The PDK used here is ASAP7 with modified .lib files: the timing, capacitance and power values were changed, while the .lef, .gds and wire RC files are unchanged. All results below are for the modified .lib, and differ from what the original PDK gives.

[config.mk]
export PLATFORM = asap7
export DESIGN_NAME = pc_sequencer
export DESIGN_NICKNAME = d
export VERILOG_FILES = /design/src/rtl/pc_seq_pkg.sv /design/src/rtl/pc_sequencer_incr.sv /design/src/rtl/pc_sequencer.sv
export SDC_FILE = /design/constraint.sdc
export NUM_CORES = 1
export LEC_CHECK = 0
export BUFFER_PORTS_ARGS = -buffer_cell BUFx2_ASAP7_75t_R
export CAP_MARGIN = 20
export CORE_ASPECT_RATIO = 1.75
export CORE_MARGIN = 1.5
export CORE_UTILIZATION = 59
export CORNER = TC
export DETAILED_ROUTE_END_ITERATION = 10
export GPL_TIMING_DRIVEN = 1
export PLACE_DENSITY_LB_ADDON = 0.05
export SYNTH_ARGS = -nofsm -noshare
export SYNTH_HDL_FRONTEND = slang
export SYNTH_SLANG_ARGS = --single-unit
export TC_NLDM_LIB_FILES = /design/modified/asap7sc7p5t_AO_RVT_TT_nldm_211120.lib /design/modified/asap7sc7p5t_INVBUF_RVT_TT_nldm_220122.lib /design/modified/asap7sc7p5t_OA_RVT_TT_nldm_211120.lib /design/modified/asap7sc7p5t_SIMPLE_RVT_TT_nldm_211120.lib /design/modified/asap7sc7p5t_SEQ_RVT_TT_nldm_220123.lib
[constraint.sdc]
# times in ps, capacitances in fF
create_clock -name clk -period 1000 [get_ports clk]
set_input_delay 100 -clock clk [delete_from_list [all_inputs] [get_ports clk]]
set_output_delay 100 -clock clk [all_outputs]
set_load 3 [all_outputs]
[src/rtl/pc_seq_pkg.sv]
// Shared types and defaults for the nRISC program-counter sequencer:
// run-state encoding, next-PC source select, and default geometry.
package pc_seq_pkg;

  localparam int              PC_W_DEF      = 8;
  localparam logic [7:0]      RESET_VEC_DEF = 8'h00;

  typedef enum logic [1:0] {
    BOOT,
    RUN,
    HALT
  } state_e;

  typedef enum logic [1:0] {
    SEL_SEQ,
    SEL_BR,
    SEL_JMP
  } sel_e;

endpackage

[src/rtl/pc_sequencer_incr.sv]
// Combinational W-bit +1 with carry-out; the carry marks the all-ones to
// zero rollover used for wrap detection.
module pc_incrementer #(
  parameter int W = 8
) (
  input  logic [W-1:0] a,
  output logic [W-1:0] sum,
  output logic         carry
);

  assign {carry, sum} = {1'b0, a} + {{W{1'b0}}, 1'b1};

endmodule

[src/rtl/pc_sequencer.sv]
// nRISC program counter: sequential / branch / jump next-PC selection with
// BOOT/RUN/HALT run-state FSM. Optional macro PC_WRAP_TRAP_EN turns a
// sequential rollover from all-ones into a halt trap instead of a wrap.
module pc_sequencer
  import pc_seq_pkg::*;
#(
  parameter int              PC_W      = PC_W_DEF,
  parameter logic [PC_W-1:0] RESET_VEC = PC_W'(RESET_VEC_DEF),
  parameter int              BR_OFF_W  = 4,
  parameter int              CNT_W     = 16
) (
  input  logic                clk,
  input  logic                rst_n,
  input  logic                imem_ready,
  input  logic                stall,
  input  logic                branch_en,
  input  logic                branch_cond,
  input  logic [BR_OFF_W-1:0] branch_off,
  input  logic                jump_en,
  input  logic [PC_W-1:0]     jump_addr,
  input  logic                halt,
  input  logic                resume,
  output logic [PC_W-1:0]     pc,
  output logic [PC_W-1:0]     pc_plus1,
  output logic                fetch_valid,
  output logic                halted,
  output logic                wrap,
  output logic [CNT_W-1:0]    fetch_cnt
);

  state_e            state_q, state_d;
  logic [PC_W-1:0]   pc_q, pc_d;
  logic              wrap_q, wrap_d;
  logic [CNT_W-1:0]  cnt_q, cnt_d;
  logic              carry;
  logic              advance;
  sel_e              sel;
  logic [PC_W-1:0]   off_ext;

  pc_incrementer #(.W(PC_W)) u_incr (
    .a    (pc_q),
    .sum  (pc_plus1),
    .carry(carry)
  );

  assign fetch_valid = (state_q == RUN);
  assign halted      = (state_q == HALT);
  assign advance     = fetch_valid & imem_ready & ~stall & ~halt;
  assign off_ext     = {{(PC_W-BR_OFF_W){branch_off[BR_OFF_W-1]}}, branch_off};

  // NOTE: every signal driven here gets a default first so no path can
  // leave it unassigned and infer a latch.
  always_comb begin
    state_d = state_q;
    pc_d    = pc_q;
    wrap_d  = 1'b0;
    cnt_d   = cnt_q;

    sel = SEL_SEQ;
    if (jump_en)                     sel = SEL_JMP;
    else if (branch_en && branch_cond) sel = SEL_BR;

    unique case (state_q)
      BOOT:    state_d = RUN;
      RUN:     if (halt) state_d = HALT;
      HALT:    if (resume && !halt) state_d = RUN;
      default: state_d = BOOT;
    endcase

    if (advance) begin
      if (cnt_q != '1) cnt_d = cnt_q + CNT_W'(1);
      unique case (sel)
        SEL_JMP: pc_d = jump_addr;
        SEL_BR:  pc_d = pc_plus1 + off_ext;
        default: begin
          pc_d = pc_plus1;
          if (carry) begin
            wrap_d = 1'b1;
`ifdef PC_WRAP_TRAP_EN
            // Trap: refuse the rollover and park in HALT at the all-ones PC.
            pc_d    = pc_q;
            state_d = HALT;
`endif
          end
        end
      endcase
    end
  end

  // NOTE: sequential state uses non-blocking assignments so all flops
  // update together from values sampled at the same edge.
  always_ff @(posedge clk) begin
    if (!rst_n) begin
      state_q <= BOOT;
      pc_q    <= RESET_VEC;
      wrap_q  <= 1'b0;
      cnt_q   <= '0;
    end else begin
      state_q <= state_d;
      pc_q    <= pc_d;
      wrap_q  <= wrap_d;
      cnt_q   <= cnt_d;
    end
  end

  assign pc        = pc_q;
  assign wrap      = wrap_q;
  assign fetch_cnt = cnt_q;

endmodule
[asap7_excerpts/config.mk]
# Some lines of asap7/config.mk
# A value set with ?= is a default, which the design's own settings replace.
export DONT_USE_CELLS          = *x1p*_ASAP7* *xp*_ASAP7*
export DONT_USE_CELLS          += SDF* ICG*
export MIN_ROUTING_LAYER       ?= M2
export MIN_CLK_ROUTING_LAYER   ?= M4
export MAX_ROUTING_LAYER       ?= M7
[asap7_excerpts/tech.lef]
# Some lines of asap7/lef/asap7_tech_1x_201209.lef
LAYER M2
  TYPE ROUTING ;
  DIRECTION HORIZONTAL ;
  WIDTH 0.018 ;
  PITCH 0.045 0.036 ;
END M2
LAYER M3
  TYPE ROUTING ;
  DIRECTION VERTICAL ;
  PITCH 0.036 ;
  WIDTH 0.018 ;
END M3
LAYER M4
  TYPE ROUTING ;
  DIRECTION HORIZONTAL ;
  PITCH 0.048 ;
  WIDTH 0.024 ;
END M4
LAYER M5
  TYPE ROUTING ;
  DIRECTION VERTICAL ;
  PITCH 0.048 ;
  WIDTH 0.024 ;
END M5
LAYER M6
  TYPE ROUTING ;
  DIRECTION HORIZONTAL ;
  PITCH 0.064 ;
  WIDTH 0.032 ;
END M6
LAYER M7
  TYPE ROUTING ;
  DIRECTION VERTICAL ;
  PITCH 0.064 ;
  WIDTH 0.032 ;
  TYPE ROUTING ;
  DIRECTION VERTICAL ;
END M7
# Some lines of asap7/lef/asap7sc7p5t_28_R_1x_220121a.lef
SITE asap7sc7p5t
  CLASS CORE ;
  SIZE 0.054 BY 0.270 ;
END asap7sc7p5t
[asap7_excerpts/setRC.tcl]
# Some lines of asap7/setRC.tcl
# kohm/um and fF/um, for estimates until the routed wires are extracted.
set_layer_rc -layer M2 -resistance 4.62311E-02 -capacitance 1.84542E-01
set_layer_rc -layer M3 -resistance 3.63251E-02 -capacitance 1.53955E-01
set_layer_rc -layer M4 -resistance 2.03083E-02 -capacitance 1.89434E-01
set_layer_rc -layer M5 -resistance 1.93005E-02 -capacitance 1.71593E-01
set_layer_rc -layer M6 -resistance 1.18619E-02 -capacitance 1.76146E-01
set_layer_rc -layer M7 -resistance 1.25311E-02 -capacitance 1.47030E-01
set_wire_rc -signal -resistance 3.23151E-02 -capacitance 1.73323E-01
set_wire_rc -clock -resistance 5.13971E-02 -capacitance 1.44549E-01
[asap7_excerpts/modified/cells.lib]
/* Modified .lib (not the original ASAP7 values) */
/* An excerpt, not the whole library; the values are the modified ones that the flow read. It holds,
   for a selection of cell families, the type with the most total area after synthesis (run 1). It
   also covers part of the worst setup path after layout (run 1). Delay tables are given for some
   arcs of that path, cut to the rows and columns near its slews and loads. Where several tables fit
   an arc's edges, the slowest sets its delay; tables that set no delay on this path are left out.
   The other tables are samples, cut to their first index points. Units and nominal conditions, the
   same in each file, are given once. Other cells, attributes and tables are omitted. */
/* /design/modified/asap7sc7p5t_AO_RVT_TT_nldm_211120.lib (modified) */
library (asap7sc7p5t_AO_RVT_TT_nldm_211120) {
  delay_model : table_lookup;
  capacitive_load_unit (1,ff);
  leakage_power_unit : "1pW";
  time_unit : "1ps";
  voltage_unit : "1V";
  nom_voltage : 0.7;
  lu_table_template (delay_template_7x7_x1) {
    variable_1 : input_net_transition;
    variable_2 : total_output_net_capacitance;
  }
  cell (AO21x1_ASAP7_75t_R) {
    area : 0.08748;
    pin (Y) {
      direction : output;
      function : "(A1 * A2) + (B)";
      timing () {
        related_pin : "A2";
        timing_sense : positive_unate;
        timing_type : combinational;
        cell_fall (delay_template_7x7_x1) {
          index_1 ("10, 20");
          index_2 ("0.72, 1.44, 2.88");
          values ( \
            "20.3209, 23.341, 28.467", \
            "23.3386, 26.3504, 31.5679" \
          );
        }
      }
    }
    pin (A1) {
      direction : input;
      capacitance : 0.461501;
    }
    pin (A2) {
      direction : input;
      capacitance : 0.473117;
    }
    pin (B) {
      direction : input;
      capacitance : 0.473712;
    }
  }
  cell (AO221x1_ASAP7_75t_R) {
    area : 0.1458;
    leakage_power () {
      value : 105.624;
    }
    pin (Y) {
      direction : output;
      function : "(A1 * A2) + (B1 * B2) + (C)";
    }
    pin (A1) {
      direction : input;
      capacitance : 0.391685;
    }
    pin (A2) {
      direction : input;
      capacitance : 0.363213;
    }
    pin (B1) {
      direction : input;
      capacitance : 0.429804;
    }
    pin (B2) {
      direction : input;
      capacitance : 0.402512;
    }
    pin (C) {
      direction : input;
      capacitance : 0.399776;
    }
  }
}
/* /design/modified/asap7sc7p5t_INVBUF_RVT_TT_nldm_220122.lib (modified) */
library (asap7sc7p5t_INVBUF_RVT_TT_nldm_211120) {
  lu_table_template (delay_template_7x7_x1) {
    variable_1 : input_net_transition;
    variable_2 : total_output_net_capacitance;
  }
  cell (BUFx2_ASAP7_75t_R) {
    area : 0.0729;
    leakage_power () {
      value : 139.155;
    }
    pin (Y) {
      direction : output;
      function : "A";
      timing () {
        related_pin : "A";
        timing_sense : positive_unate;
        timing_type : combinational;
        cell_rise (delay_template_7x7_x1) {
          index_1 ("5, 10");
          index_2 ("1.44, 2.88");
          values ( \
            "15.768, 18.8551", \
            "17.4231, 20.4454" \
          );
        }
      }
    }
    pin (A) {
      direction : input;
      capacitance : 0.454137;
    }
  }
  cell (INVx1_ASAP7_75t_R) {
    area : 0.04374;
    leakage_power () {
      value : 58.321;
    }
    pin (Y) {
      direction : output;
      function : "!A";
      timing () {
        related_pin : "A";
        timing_sense : negative_unate;
        timing_type : combinational;
        cell_fall (delay_template_7x7_x1) {
          index_1 ("20, 40");
          index_2 ("2.88, 5.76");
          values ( \
            "22.4501, 33.7903", \
            "29.9915, 42.7598" \
          );
        }
      }
    }
    pin (A) {
      direction : input;
      capacitance : 0.557935;
    }
  }
}
/* /design/modified/asap7sc7p5t_OA_RVT_TT_nldm_211120.lib (modified) */
library (asap7sc7p5t_OA_RVT_TT_nldm_211120) {
  lu_table_template (delay_template_7x7_x1) {
    variable_1 : input_net_transition;
    variable_2 : total_output_net_capacitance;
  }
  cell (OA21x2_ASAP7_75t_R) {
    area : 0.10206;
    pin (Y) {
      direction : output;
      function : "(A1 * B) + (A2 * B)";
      timing () {
        related_pin : "A2";
        timing_sense : positive_unate;
        timing_type : combinational;
        cell_rise (delay_template_7x7_x1) {
          index_1 ("5, 10, 20");
          index_2 ("1.44, 2.88");
          values ( \
            "23.562, 27.7855", \
            "25.2527, 29.4776", \
            "28.8437, 33.1072" \
          );
        }
      }
    }
    pin (A1) {
      direction : input;
      capacitance : 0.488122;
    }
    pin (A2) {
      direction : input;
      capacitance : 0.514704;
    }
    pin (B) {
      direction : input;
      capacitance : 0.503936;
    }
  }
  cell (OAI21x1_ASAP7_75t_R) {
    area : 0.11664;
    leakage_power () {
      value : 130.279;
    }
    pin (Y) {
      direction : output;
      function : "(!A1 * !A2) + (!B)";
    }
    pin (A1) {
      direction : input;
      capacitance : 0.978912;
    }
    pin (A2) {
      direction : input;
      capacitance : 0.838197;
    }
    pin (B) {
      direction : input;
      capacitance : 1.10061;
    }
  }
}
/* /design/modified/asap7sc7p5t_SIMPLE_RVT_TT_nldm_211120.lib (modified) */
library (asap7sc7p5t_SIMPLE_RVT_TT_nldm_211120) {
  lu_table_template (delay_template_7x7_x1) {
    variable_1 : input_net_transition;
    variable_2 : total_output_net_capacitance;
  }
  power_lut_template (power_template_7x7_x1) {
    variable_1 : input_transition_time;
    variable_2 : total_output_net_capacitance;
  }
  cell (AND2x2_ASAP7_75t_R) {
    area : 0.08748;
    leakage_power () {
      value : 242.653;
    }
    pin (Y) {
      direction : output;
      function : "(A * B)";
      timing () {
        related_pin : "A";
        timing_sense : positive_unate;
        timing_type : combinational;
        cell_fall (delay_template_7x7_x1) {
          index_1 ("40, 80, 160");
          index_2 ("1.44, 2.88, 5.76");
          values ( \
            "39.7546, 43.7245, 50.3323", \
            "52.0919, 56.3547, 63.2872", \
            "69.4704, 74.1885, 81.5449" \
          );
        }
      }
    }
    pin (A) {
      direction : input;
      capacitance : 0.405994;
    }
    pin (B) {
      direction : input;
      capacitance : 0.44211;
    }
  }
  cell (FAx1_ASAP7_75t_R) {
    area : 0.20412;
    leakage_power () {
      value : 288.577;
    }
    pin (CON) {
      direction : output;
      function : "(!A * !B) + (!A * !CI) + (!B * !CI)";
      timing () {
        related_pin : "CI";
        timing_sense : negative_unate;
        timing_type : combinational;
        when : "(!A * B)";
        cell_rise (delay_template_7x7_x1) {
          index_1 ("10, 20, 40");
          index_2 ("0.72, 1.44, 2.88, 5.76");
          values ( \
            "21.8788, 28.2066, 40.6658, 65.5566", \
            "25.1684, 31.5913, 44.0335, 68.8804", \
            "32.1361, 38.7865, 51.2346, 75.9245" \
          );
        }
      }
    }
    pin (SN) {
      direction : output;
      function : "(A * B * !CI) + (A * !B * CI) + (!A * B * CI) + (!A * !B * !CI)";
    }
    pin (A) {
      direction : input;
      capacitance : 1.82696;
    }
    pin (B) {
      direction : input;
      capacitance : 1.99671;
    }
    pin (CI) {
      direction : input;
      capacitance : 1.49446;
    }
  }
  cell (NAND2x1_ASAP7_75t_R) {
    area : 0.08748;
    leakage_power () {
      value : 86.6737;
    }
    pin (Y) {
      direction : output;
      function : "(!A) + (!B)";
      timing () {
        related_pin : "A";
        timing_sense : negative_unate;
        timing_type : combinational;
        cell_rise (delay_template_7x7_x1) {
          index_1 ("5, 10");
          index_2 ("0.72, 1.44");
          values ( \
            "8.30168, 10.673", \
            "9.674, 12.1232" \
          );
        }
      }
    }
    pin (A) {
      direction : input;
      capacitance : 0.841656;
    }
    pin (B) {
      direction : input;
      capacitance : 0.841781;
    }
  }
  cell (NOR2x1_ASAP7_75t_R) {
    area : 0.08748;
    leakage_power () {
      value : 94.3722;
    }
    pin (Y) {
      direction : output;
      function : "(!A * !B)";
      timing () {
        related_pin : "A";
        timing_sense : negative_unate;
        timing_type : combinational;
        cell_rise (delay_template_7x7_x1) {
          index_1 ("5, 10");
          index_2 ("0.72, 1.44, 2.88");
          values ( \
            "7.21701, 9.39869, 13.6966", \
            "8.38622, 10.5851, 14.9054" \
          );
        }
      }
    }
    pin (A) {
      direction : input;
      capacitance : 0.89121;
    }
    pin (B) {
      direction : input;
      capacitance : 0.90529;
    }
  }
  cell (OR3x1_ASAP7_75t_R) {
    area : 0.08748;
    leakage_power () {
      value : 74.0899;
    }
    pin (Y) {
      direction : output;
      function : "(A) + (B) + (C)";
      timing () {
        related_pin : "A";
        timing_sense : positive_unate;
        timing_type : combinational;
        cell_rise (delay_template_7x7_x1) {
          index_1 ("5, 10, 20");
          index_2 ("0.72, 1.44");
          values ( \
            "9.31329, 11.4555", \
            "10.4863, 12.6244", \
            "12.4988, 14.6421" \
          );
        }
      }
      internal_power () {
        related_pin : "C";
        rise_power (power_template_7x7_x1) {
          index_1 ("5, 10");
          index_2 ("0.72, 1.44");
          values ( \
            "0.0985304, 0.102653", \
            "0.0948975, 0.0989434" \
          );
        }
      }
    }
    pin (A) {
      direction : input;
      capacitance : 0.709811;
    }
    pin (B) {
      direction : input;
      capacitance : 0.663674;
    }
    pin (C) {
      direction : input;
      capacitance : 0.664018;
    }
  }
  cell (XNOR2x2_ASAP7_75t_R) {
    area : 0.16038;
    leakage_power () {
      value : 177.403;
    }
    pin (Y) {
      direction : output;
      function : "(A * B) + (!A * !B)";
      timing () {
        related_pin : "B";
        timing_sense : negative_unate;
        timing_type : combinational;
        when : "!A";
        cell_rise (delay_template_7x7_x1) {
          index_1 ("5, 10, 20, 40");
          index_2 ("1.44, 2.88");
          values ( \
            "25.3808, 28.3531", \
            "26.7637, 29.716", \
            "29.45, 32.4247", \
            "33.9021, 36.8741" \
          );
        }
      }
      internal_power () {
        related_pin : "B";
        when : "!A";
        rise_power (power_template_7x7_x1) {
          index_1 ("5, 10, 20");
          index_2 ("1.44, 2.88");
          values ( \
            "0.930413, 0.945305", \
            "0.922891, 0.937165", \
            "0.911814, 0.926088" \
          );
        }
      }
    }
    pin (A) {
      direction : input;
      capacitance : 0.855936;
    }
    pin (B) {
      direction : input;
      capacitance : 0.827506;
    }
  }
}
/* /design/modified/asap7sc7p5t_SEQ_RVT_TT_nldm_220123.lib (modified) */
library (asap7sc7p5t_SEQ_RVT_TT_nldm_220123) {
  lu_table_template (delay_template_7x7) {
    variable_1 : input_net_transition;
    variable_2 : total_output_net_capacitance;
  }
  power_lut_template (passive_power_template_7x1) {
    variable_1 : input_transition_time;
  }
  cell (DFFHQNx1_ASAP7_75t_R) {
    area : 0.2916;
    leakage_power () {
      value : 326.227;
    }
    pin (QN) {
      direction : output;
      function : "IQN";
      timing () {
        related_pin : "CLK";
        timing_sense : non_unate;
        timing_type : rising_edge;
        cell_fall (delay_template_7x7) {
          index_1 ("40, 80, 160");
          index_2 ("5.76, 11.52, 23.04");
          values ( \
            "87.755, 109.849, 150.673", \
            "96.0461, 118.131, 158.955", \
            "107.208, 129.31, 170.148" \
          );
        }
      }
    }
    pin (CLK) {
      direction : input;
      capacitance : 0.564936;
      internal_power () {
        when : "(!D * !QN)";
        fall_power (passive_power_template_7x1) {
          index_1 ("5, 10, 20");
          values ( \
            "0.700081, 0.695894, 0.688697" \
          );
        }
      }
    }
    pin (D) {
      direction : input;
      capacitance : 0.664998;
    }
    ff (IQN,IQNN) {
      clocked_on : "CLK";
      next_state : "!D";
    }
  }
}
(results with the modified .lib)
* The excerpt's cells in the synthesized netlist (run 1)
Cells by type:
- DFFHQNx1 | number 27, total area 7.873 um^2
- XNOR2x2 | number 13, total area 2.085 um^2
- OR3x1 | number 18, total area 1.575 um^2
- INVx1 | number 34, total area 1.487 um^2
- NAND2x1 | number 16, total area 1.400 um^2
- AND2x2 | number 15, total area 1.312 um^2
- BUFx2 | number 17, total area 1.239 um^2
- OAI21x1 | number 9, total area 1.050 um^2
- NOR2x1 | number 8, total area 0.700 um^2
- OA21x2 | number 6, total area 0.612 um^2
- AO221x1 | number 4, total area 0.583 um^2
- AO21x1 | number 5, total area 0.437 um^2
- FAx1 | number 2, total area 0.408 um^2
- types not in the excerpt (26) | number 67, total area 8.296 um^2
- all cells | number 241, total area 29.058 um^2

* Slew, load and delay along the final worst setup path (run 1)
Loads are pin plus wire capacitance. Wire resistance can move a delay away from a plain table lookup.
Start of the path: path type flip-flop to flip-flop, clock arrival at the launching flip-flop 48.6 ps
Arc by arc:
- DFFHQNx1 | timing arc CLK to QN, transitions rise to fall, wire delay to the input 0.0 ps, slew at the input 46.5 ps, output load 7.95 fF, arc delay 96.7 ps
- AND2x2 | timing arc A to Y, transitions fall to fall, wire delay to the input 1.7 ps, slew at the input 75.9 ps, output load 1.53 fF, arc delay 51.1 ps
- FAx1 | timing arc CI to CON, transitions fall to rise, wire delay to the input 0.1 ps, slew at the input 15.5 ps, output load 0.59 fF, arc delay 22.5 ps
- INVx1 | timing arc A to Y, transitions rise to fall, wire delay to the input 0.0 ps, slew at the input 35.7 ps, output load 3.58 fF, arc delay 31.3 ps
- FAx1 | timing arc CI to CON, transitions fall to rise, wire delay to the input 0.3 ps, slew at the input 39.2 ps, output load 4.25 fF, arc delay 62.5 ps
- MAJx2 | timing arc B to Y, transitions rise to rise, wire delay to the input 0.5 ps, slew at the input 102.3 ps, output load 1.02 fF, arc delay 48.9 ps
- OAI21x1 | timing arc A2 to Y, transitions rise to fall, wire delay to the input 0.1 ps, slew at the input 14.0 ps, output load 0.63 fF, arc delay 11.1 ps
- AO21x1 | timing arc A2 to Y, transitions fall to fall, wire delay to the input 0.1 ps, slew at the input 17.0 ps, output load 0.83 fF, arc delay 22.9 ps
- XNOR2x2 | timing arc B to Y, transitions fall to rise, wire delay to the input 0.1 ps, slew at the input 11.4 ps, output load 0.56 fF, arc delay 25.3 ps
- OA21x2 | timing arc A2 to Y, transitions rise to rise, wire delay to the input 0.0 ps, slew at the input 9.5 ps, output load 0.73 fF, arc delay 23.0 ps
End of the path: arrival 446.7 ps, data required time 1037.9 ps, slack 591.2 ps

(results with the modified .lib)
==> metrics, run 1 <==
status finished, final reports clean; DR DRC count 0; Sw Ratio 24.1%; FFs w/ async S/R, synth 0%; GP Congestion 0.590; commonest non-fill, non-tap cells in the layout BUFx2, INVx1, DFFHQNx1; internal power 56.3 uW; setup ws final 591 ps; Power Density 2210 nW/um^2; post-CTS setup buffers 0; Largest stage delay, worst path 97 ps; die height 12.3 um; # diodes 0; Max Slew Vio Count 0; Final HPWL DP 460 um; Tot Pwr 74.2 uW; clock slew at reported path FFs 46 ps; Setup crit start pc[0]; crit-path max FO 10; largest net degree at the start of global routing 27; Yosys reg bits 27; DR vias 2158; post-placement cell area 33.3 sq um; Nets 304; Setup TNS 0 ps; via/cell ratio 6.24; CP arrival 447 ps; Hold Path Class flip-flop to flip-flop; delay-heaviest family, CP adder cells; post-synthesis simple-gate area fraction 29.7%; # rows 33; CTS H-Tree Depth 1; RSZ-0062 raised after global routing no; worst path bufs/invs 1; critical path, cell by cell AND2x2 > FAx1 > INVx1 > FAx1 > MAJx2 > OAI21x1 > AO21x1 > XNOR2x2 > OA21x2; combinational cell fraction of total power 24.3%; Mapped Nets 264; DP Cell Count 342; Reg area 7.87 sq um; share of post-route cells with drive strength above 1 41.4%; largest family of logic cells by synthesized area simple AND/OR/NAND/NOR gates; ys flop type DFFHQNx1; Crit Reg-Reg Startpoint pc[0]; GRT overflow 0; hold_buf cts 0; cts repair resizes 0; compound-cell area share of the yosys netlist 21.2%; slew at the pin closest to its max-slew limit 112 ps; pre-CTS setup slack 590 ps; 1st-pass router iterations 4; vias in the first global route 2128; Tmin final 409 ps; final worst path period share 40.9%; initial DRC count 41; CORE AREA 47.2 sq um; multi-input logic area 17.9 sq um; synthesized-area fraction occupied by adder cells 1.86%; Yosys cell types 39; most used cell, CP FAx1; Die Wd 8.31 um; clock sinks 27; post-DR wirelength/cell 1.58 um; CP required 1038 ps; worst skew pair latency 49 ps; maxcap violations 0; Final Cell Area 33.6 sq um; # setup viols final 0; total track usage 6.75%; Area growth syn-to-layout 15.6%; xor/xnor share of the synthesized area 8.88%; critical path class flip-flop to flip-flop; first-pass GRT wire length 922 um; CTS tree done; final WL 546 um; CP Capture Type flip-flop; number of fill cells 282; I/O pin cnt 56; fin cells 346; Relative slew margins 64.9%; Fmax 2.45 GHz; largest buffer count on any clock path 2; Clock power frac 21.2%; Synthesis Warnings 1; hold path start fetch_cnt[0]; Post-Synthesis Cells 241; switching pwr 17.9 uW; Leak 33.7 nW; startpoint types flip-flop; Core Util, Final 71.2%; die footprint 102 sq um; Hold Worst Slack 70.3 ps; Hold Vio Cnt, Final 0; post-route clock skew 5.54 ps; CP max stage cell DFFHQNx1; PortBufs 55; starting density of the core 61.6%; commonest non-fill, non-tap cell in the layout BUFx2; Root Buffer Master BUFx2; maximum VDD drop 1.45 mV; Mean Syn Cell Area 0.121 sq um; antenna-violating nets left 0; total CTS buffers 3; Seq/Total Area, Yosys 27.1%; Syn Std Cell Area 29.1 sq um; Seq pwr share 54.5%
metal layers:
metal	GRT usage, %	up-vias	wire, um
M1	-	887	-
M2	12.1	1129	179
M3	15.2	108	290
M4	1.87	34	42
M5	3.30	0	35
M6	0	0	0
M7	0	-	0
power groups by stage:
stage | Combinational (mW) | Sequential, mW | Clock, mW
finish | 0.0180 | 0.0405 | 0.0157
global route | 0.0188 | 0.0405 | 0.0169
CTS | 0.0181 | 0.0405 | 0.0159
detailed placement | 0.0181 | 0.0423 | 0
global placement | 0.0180 | 0.0423 | 0
floorplan | 0.0151 | 0.0417 | 0
final cells by class:
class                   count  share of cell area, %
clock buffers               3                  0.651
clock inverters             1                  0.130
inverters                  36                   4.78
multi-input cells         158                   53.3
flip-flops and latches     27                   23.4
well taps                  66                   5.73
repair buffers             55                   11.9
sequential cells by signal, indices dropped and copies added, names as in the netlist:
signal,flops
fetch_cnt,16
pc,8
state_q,2
wrap,1
kinds of logic after synthesis:
family / Yosys count
buffers and inverters: 56
xor gates and xnor gates: 16
adders and majority gates: 3
DFF: 27
and+or+nand+nor: 92
AOI/OAI and AO/OA: 47
final timing paths:
kind	end	slack [ps]	cells after the start
setup / recovery	pc[5]	591	9
hold / removal	fetch_cnt[0]	70	1
setup reg to reg	pc[5]	591	9
hold reg to reg	fetch_cnt[0]	70	1
worst reg2reg max path, stage by stage (launching register included):
cell and delay [ps]:
DFFHQNx1 97, AND2x2 53, FAx1 23, INVx1 31
FAx1 63, MAJx2 49, OAI21x1 11, AO21x1 23
XNOR2x2 25, OA21x2 23
cells in the mapped netlist (all sizes together), types with 3 or more instances:
library cell   n  area share (%)
OA211          7             2.8
NAND2         16             4.8
BUF           20             5.8
NOR2           8             2.4
OR3           18             5.4
AND3          12             3.6
DFFHQN        27              27
OAI21          9             3.6
AO21           5             1.5
OA21           6             2.1
AO221          4             2.0
OR2            5             1.5
NOR3           3             1.7
AND4           3             1.1
AND2          16             5.0
INV           36             5.5
OR4            7             2.5
XNOR2         14             7.8
No activity file was read; power rests on OpenSTA's default activity.
==> run 2: changes to the inputs <==
--- a/config.mk
+++ b/config.mk
@@ -9,7 +9,7 @@
 export CAP_MARGIN = 20
 export CORE_ASPECT_RATIO = 1.75
 export CORE_MARGIN = 1.5
-export CORE_UTILIZATION = 59
+export CORE_UTILIZATION = 49
 export CORNER = TC
 export DETAILED_ROUTE_END_ITERATION = 10
 export GPL_TIMING_DRIVEN = 1
==> constraint.sdc (replaced) <==
# times in ps, capacitances in fF
create_clock -name clk -period 360 [get_ports clk]
set_input_delay 36 -clock clk [delete_from_list [all_inputs] [get_ports clk]]
set_output_delay 36 -clock clk [all_outputs]
set_load 3 [all_outputs]
(results with the modified .lib)
==> run 2 against run 1 <==
Sequential share of layout area fell by 0.60 points. Utilization fell by 12 points. Critical path type unchanged. Clock power rose to 3.0 times the previous value. Sequential power rose to 2.8 times the previous value. Global-route usage fell by 0.17 points. Design area rose by 2.6%. Wire length rose by 13%. Clock-buffer cell count did not move.
==> metrics, run 2 (synthesized netlist as in run 1, its figures left out) <==
slew at the pin closest to its max-slew limit 106 ps; status finished, final reports clean; # diodes 0; worst reg2reg path depth 11; Hold Vio Cnt, Final 0; total CTS buffers 3; DP Cell Count 355; DR DRC count 0; antenna-violating nets left 0; starting density of the core 50.3%; worst reg2reg setup slack 22 ps; Crit Reg-Reg Startpoint pc[0]; maxcap violations 0; CORE AREA 57.7 sq um; Core Util, Final 59.7%; clock sinks 27; Area growth syn-to-layout 18.6%; max reg flops 16; critical path, cell by cell AND2x2 > FAx1 > INVx1 > FAx1 > BUFx3 > BUFx3 > OR3x1 > OAI21x1 > AO21x1 > XNOR2x2 > OA21x2; die height 13.2 um; Tmin final 338 ps; post-route clock skew 6.42 ps; # rows 37; Root Buffer Master BUFx2; maximum VDD drop 3.87 mV; # setup viols final 0; vias in the first global route 2195; final worst path period share 93.9%; RSZ-0062 raised after global routing no; share of post-route cells with drive strength above 1 43.2%; clock slew at reported path FFs 51 ps; PortBufs 55; CP required 404 ps; Hold Path Depth 3; Largest stage delay, worst path 71 ps; via/cell ratio 6.14; 1st-pass router iterations 2; Max Slew Vio Count 0; I/O pin cnt 56; Leak 35.1 nW; crit-path max FO 4; hold_buf cts 0; CP max stage cell DFFHQNx1; Hold Worst Slack 9.81 ps; CTS tree done; CP Capture Type flip-flop; final WL 619 um; GRT overflow 0; worst skew pair latency 51 ps; fin cells 361; Fmax 2.96 GHz; DR vias 2216; startpoint types flip-flop; GP Congestion 0.534; critical path class flip-flop to flip-flop; Power Density 6140 nW/um^2; largest net degree at the start of global routing 27; commonest non-fill, non-tap cell in the layout BUFx2; Hold Path Class input pin to flip-flop; die footprint 116 sq um; first-pass GRT wire length 1.01 mm; crit path to pc[5]; RR Endpoint pc[5]; commonest non-fill, non-tap cells in the layout BUFx2, INVx1, DFFHQNx1; Die Wd 8.82 um; CP arrival 383 ps; Final HPWL DP 505 um; Setup crit start pc[0]; largest buffer count on any clock path 2; post-DR wirelength/cell 1.71 um; total track usage 6.59%; CTS H-Tree Depth 1; initial DRC count 37; cts repair resizes 0; Relative slew margins 66.9%; Nets 311
==> run 2: changes by cell type in the layout (fill, tap and decap cells not counted) <==
cell / before / now
BUFx3: 0 / 7
INVx3: 0 / 1
INVx1: 35 / 34
==> run 2: per-stage QoR <==
step                area, sq um  setup WS (ps)  TNS, ps  total power [mW]
floorplan                  29.1          -27.3    -67.9             0.158
global placement           34.0           9.19        0             0.169
detailed placement         34.0           2.29        0             0.169
CTS                        34.3           1.86        0             0.212
global route               34.5           5.05        0             0.217
finish                     34.5           21.8        0             0.212
==> run 2: layout make-up <==
class                   count  area (sq um)
inverters                  36          1.60
well taps                  74          2.16
flip-flops and latches     27          7.87
clock inverters             1        0.0729
clock buffers               3         0.219
multi-input cells         158          17.9
repair buffers             62          4.62
fillers                   354          23.3
==> run 2: routing by layer <==
metal | up-vias | GRT usage, % | routed length [um]
M1 | 901 | - | -
M2 | 1186 | 12.4 | 217
M3 | 94 | 14.9 | 336
M4 | 35 | 1.34 | 28
M5 | 0 | 3.01 | 35
M6 | 0 | 0 | 0
M7 | - | 0 | 0
==> run 2: power by group <==
group / internal [mW] / leakage (nW) / switching [mW]
clock: 0.0155 / 0.296 / 0.0313
combinational: 0.0337 / 26.4 / 0.0194
sequential: 0.110 / 8.43 / 0.00190
total: 0.159 / 35.1 / 0.0527
==> run 2: timing repair <==
| item | CTS | global route |
|---|---|---|
| hold endpoints to repair | 0 | 0 |
| setup buffers | 0 | 2 |
| endpoints found under the setup margin | 0 | 3 |
==> run 2: how the worst min path moves through the flow <==
stage	to	slack [ps]	start
2_1_floorplan	fetch_cnt[15]	48	rst_n
3_3_place_gp	fetch_cnt[0]	70	fetch_cnt[0]
5_1_grt	state_q[0]	9	halt
6_report	state_q[0]	10	halt
3_5_place_dp	fetch_cnt[0]	71	fetch_cnt[0]
4_1_cts	state_q[0]	9	halt
==> run 2: critical path: cells and delay by family, from the launching register on <==
family,cells,cell delay (ps)
adders and majority gates,2,53
xor gates and xnor gates,1,25
AOI/OAI and AO/OA,3,57
buffers and inverters,3,75
DFF,1,71
and+or+nand+nor,2,48
==> run 3: changes to the inputs <==
--- a/config.mk
+++ b/config.mk
@@ -14,6 +14,8 @@
 export DETAILED_ROUTE_END_ITERATION = 10
 export GPL_TIMING_DRIVEN = 1
 export PLACE_DENSITY_LB_ADDON = 0.05
+export SETUP_SLACK_MARGIN = 40.0
+export SLEW_MARGIN = 20
 export SYNTH_ARGS = -nofsm -noshare
 export SYNTH_HDL_FRONTEND = slang
 export SYNTH_SLANG_ARGS = --single-unit
(results with the modified .lib)
==> run 3 against run 2 <==
Global-route usage fell by 0.26 points. Final cell count grew 1.4%. Setup slack better by 8.2 ps. Clock skew shrank 1.5 ps. Total power down 0.10%. Combinational power is 4.5% higher. Sequential cell count unchanged. Wire length down 3.2%. Non-clock buffer count increased by 5. Clock power is 5.3% lower. Sequential power about the same. Clock-buffer cell count stayed put. Highest routed layer unchanged.
==> metrics, run 3 (synthesized netlist as in run 1, its figures left out) <==
GP Congestion 0.531; worst reg2reg setup slack 30 ps; worst reg2reg path depth 10; share of post-route cells with drive strength above 1 44.5%; largest buffer count on any clock path 2; Max Slew Vio Count 0; status finished, final reports clean; initial DRC count 65; total track usage 6.32%; critical path class flip-flop to flip-flop; worst skew pair latency 48 ps; CP required 397 ps; RSZ-0062 raised after global routing yes; # setup viols final 0; 1st-pass router iterations 3; first-pass GRT wire length 972 um; Area growth syn-to-layout 20.3%; grt M2 use 12.5%; # rows 37; CP arrival 367 ps; Fmax 3.03 GHz; via/cell ratio 5.99; startpoint types flip-flop; largest net degree at the start of global routing 27; post-placement cell area 34.1 sq um; vias in the first global route 2116; Die Wd 8.82 um; M3 Use GR 14.0%; Tmin final 330 ps; Hold Vio Cnt, Final 0; CTS H-Tree Depth 1; switching pwr 51.1 uW; Sw Ratio 24.2%; Setup crit start pc[0]; die height 13.2 um; antenna-violating nets left 0; post-DR wirelength/cell 1.64 um; maxcap violations 0; Leak 36.2 nW; Power Density 6050 nW/um^2; Hold Path Class input pin to flip-flop; # diodes 0; combinational cell fraction of total power 26.3%; Crit Reg-Reg Startpoint pc[0]; clock slew at reported path FFs 47 ps; commonest non-fill, non-tap cells in the layout BUFx2, INVx1, DFFHQNx1; total CTS buffers 3; hold_buf cts 0; DR DRC count 0; internal power 160 uW; max reg flops 16; CTS tree done; DR vias 2191; starting density of the core 50.3%; maximum VDD drop 3.69 mV; Tot Pwr 211 uW; Nets 316; final worst path period share 91.7%; CP Capture Type flip-flop; crit-path max FO 5; die footprint 116 sq um; commonest non-fill, non-tap cell in the layout BUFx2; Root Buffer Master BUFx2; Final HPWL DP 490 um; crit path to pc[5]; clock sinks 27; RR Endpoint pc[5]; PortBufs 55; Hold Worst Slack 13.3 ps; final WL 599 um; Clock power frac 20.9%; GRT overflow 0; Relative slew margins 67.9%; post-route clock skew 4.95 ps; gr busiest metal M3; slew at the pin closest to its max-slew limit 103 ps; Setup TNS 0 ps; M4 Use GR 1.34%; Seq pwr share 52.8%; Final Cell Area 34.9 sq um; CORE AREA 57.7 sq um; Core Util, Final 60.5%; I/O pin cnt 56
## run 3: cell count changes in the layout (fill, tap and decap cells not counted)
| cell | delta |
|---|---|
| INVx1 | +1 |
| OR3x1 | -1 |
| OR4x1 | -1 |
| OR4x2 | +1 |
| AND2x4 | +1 |
| BUFx3 | +5 |
| OR3x2 | +1 |
| INVx3 | -1 |
| AND2x2 | -1 |
## run 3: routing by layer
| layer | wire length, um | part of all wire (%) | vias to the layer above |
|---|---|---|---|
| M7 | 0 | 0 | - |
| M6 | 0 | 0 | 0 |
| M5 | 28 | 4.7 | 0 |
| M4 | 30 | 5.0 | 29 |
| M3 | 324 | 54 | 99 |
| M2 | 215 | 36 | 1151 |
| M1 | - | - | 912 |
## run 3: power groups by stage
stage	combinational (mW)	clock, mW	sequential (mW)
after floorplan	0.0422	0	0.116
after global placement	0.0525	0	0.117
after detailed placement	0.0527	0	0.117
after CTS	0.0540	0.0448	0.112
after global routing	0.0577	0.0469	0.112
final	0.0555	0.0443	0.112
## run 3: through the flow
stage	setup slack, ps	cells
detailed placement	20.4	356
global route	14.8	366
global placement	24.9	356
floorplan	-27.3	241
CTS	29.2	362
finish	30.0	366
## run 3: final cells by class
class                           count  area [sq um]
Clock inverter                      1        0.0437
Inverter                           36          1.60
Tap cell                           74          2.16
Timing Repair Buffer               67          5.06
Sequential cell                    27          7.87
Multi-Input combinational cell    158          18.0
Fill cell                         351          22.8
Clock buffer                        3         0.219
## run 3: repair_timing
| action | 4_1_cts | 5_1_grt |
|---|---|---|
| cloned | 0 | 0 |
| pin swaps | 3 | 8 |
| setup endpoints to repair | 4 | 6 |
| setup buffers | 2 | 4 |
| hold endpoints to repair | 0 | 0 |
| gates resized for setup | 1 | 2 |
## run 3: critical path, stage by stage, from the launching register on
cell and delay, ps:
DFFHQNx1 71, AND2x2 36, FAx1 24, INVx1 25, FAx1 27, BUFx3 27
MAJx2 26, OAI21x1 11, AO21x1 23, XNOR2x2 25, OA21x2 24
## run 3: how the worst min path moves through the flow
stage,slack [ps],cells after the start,start,to
after floorplan,48,2,rst_n,fetch_cnt[15]
final,13,3,halt,state_q[0]
after detailed placement,70,1,fetch_cnt[0],fetch_cnt[0]
after global routing,11,3,halt,state_q[0]
after global placement,70,1,fetch_cnt[0],fetch_cnt[0]
after CTS,12,3,halt,state_q[0]
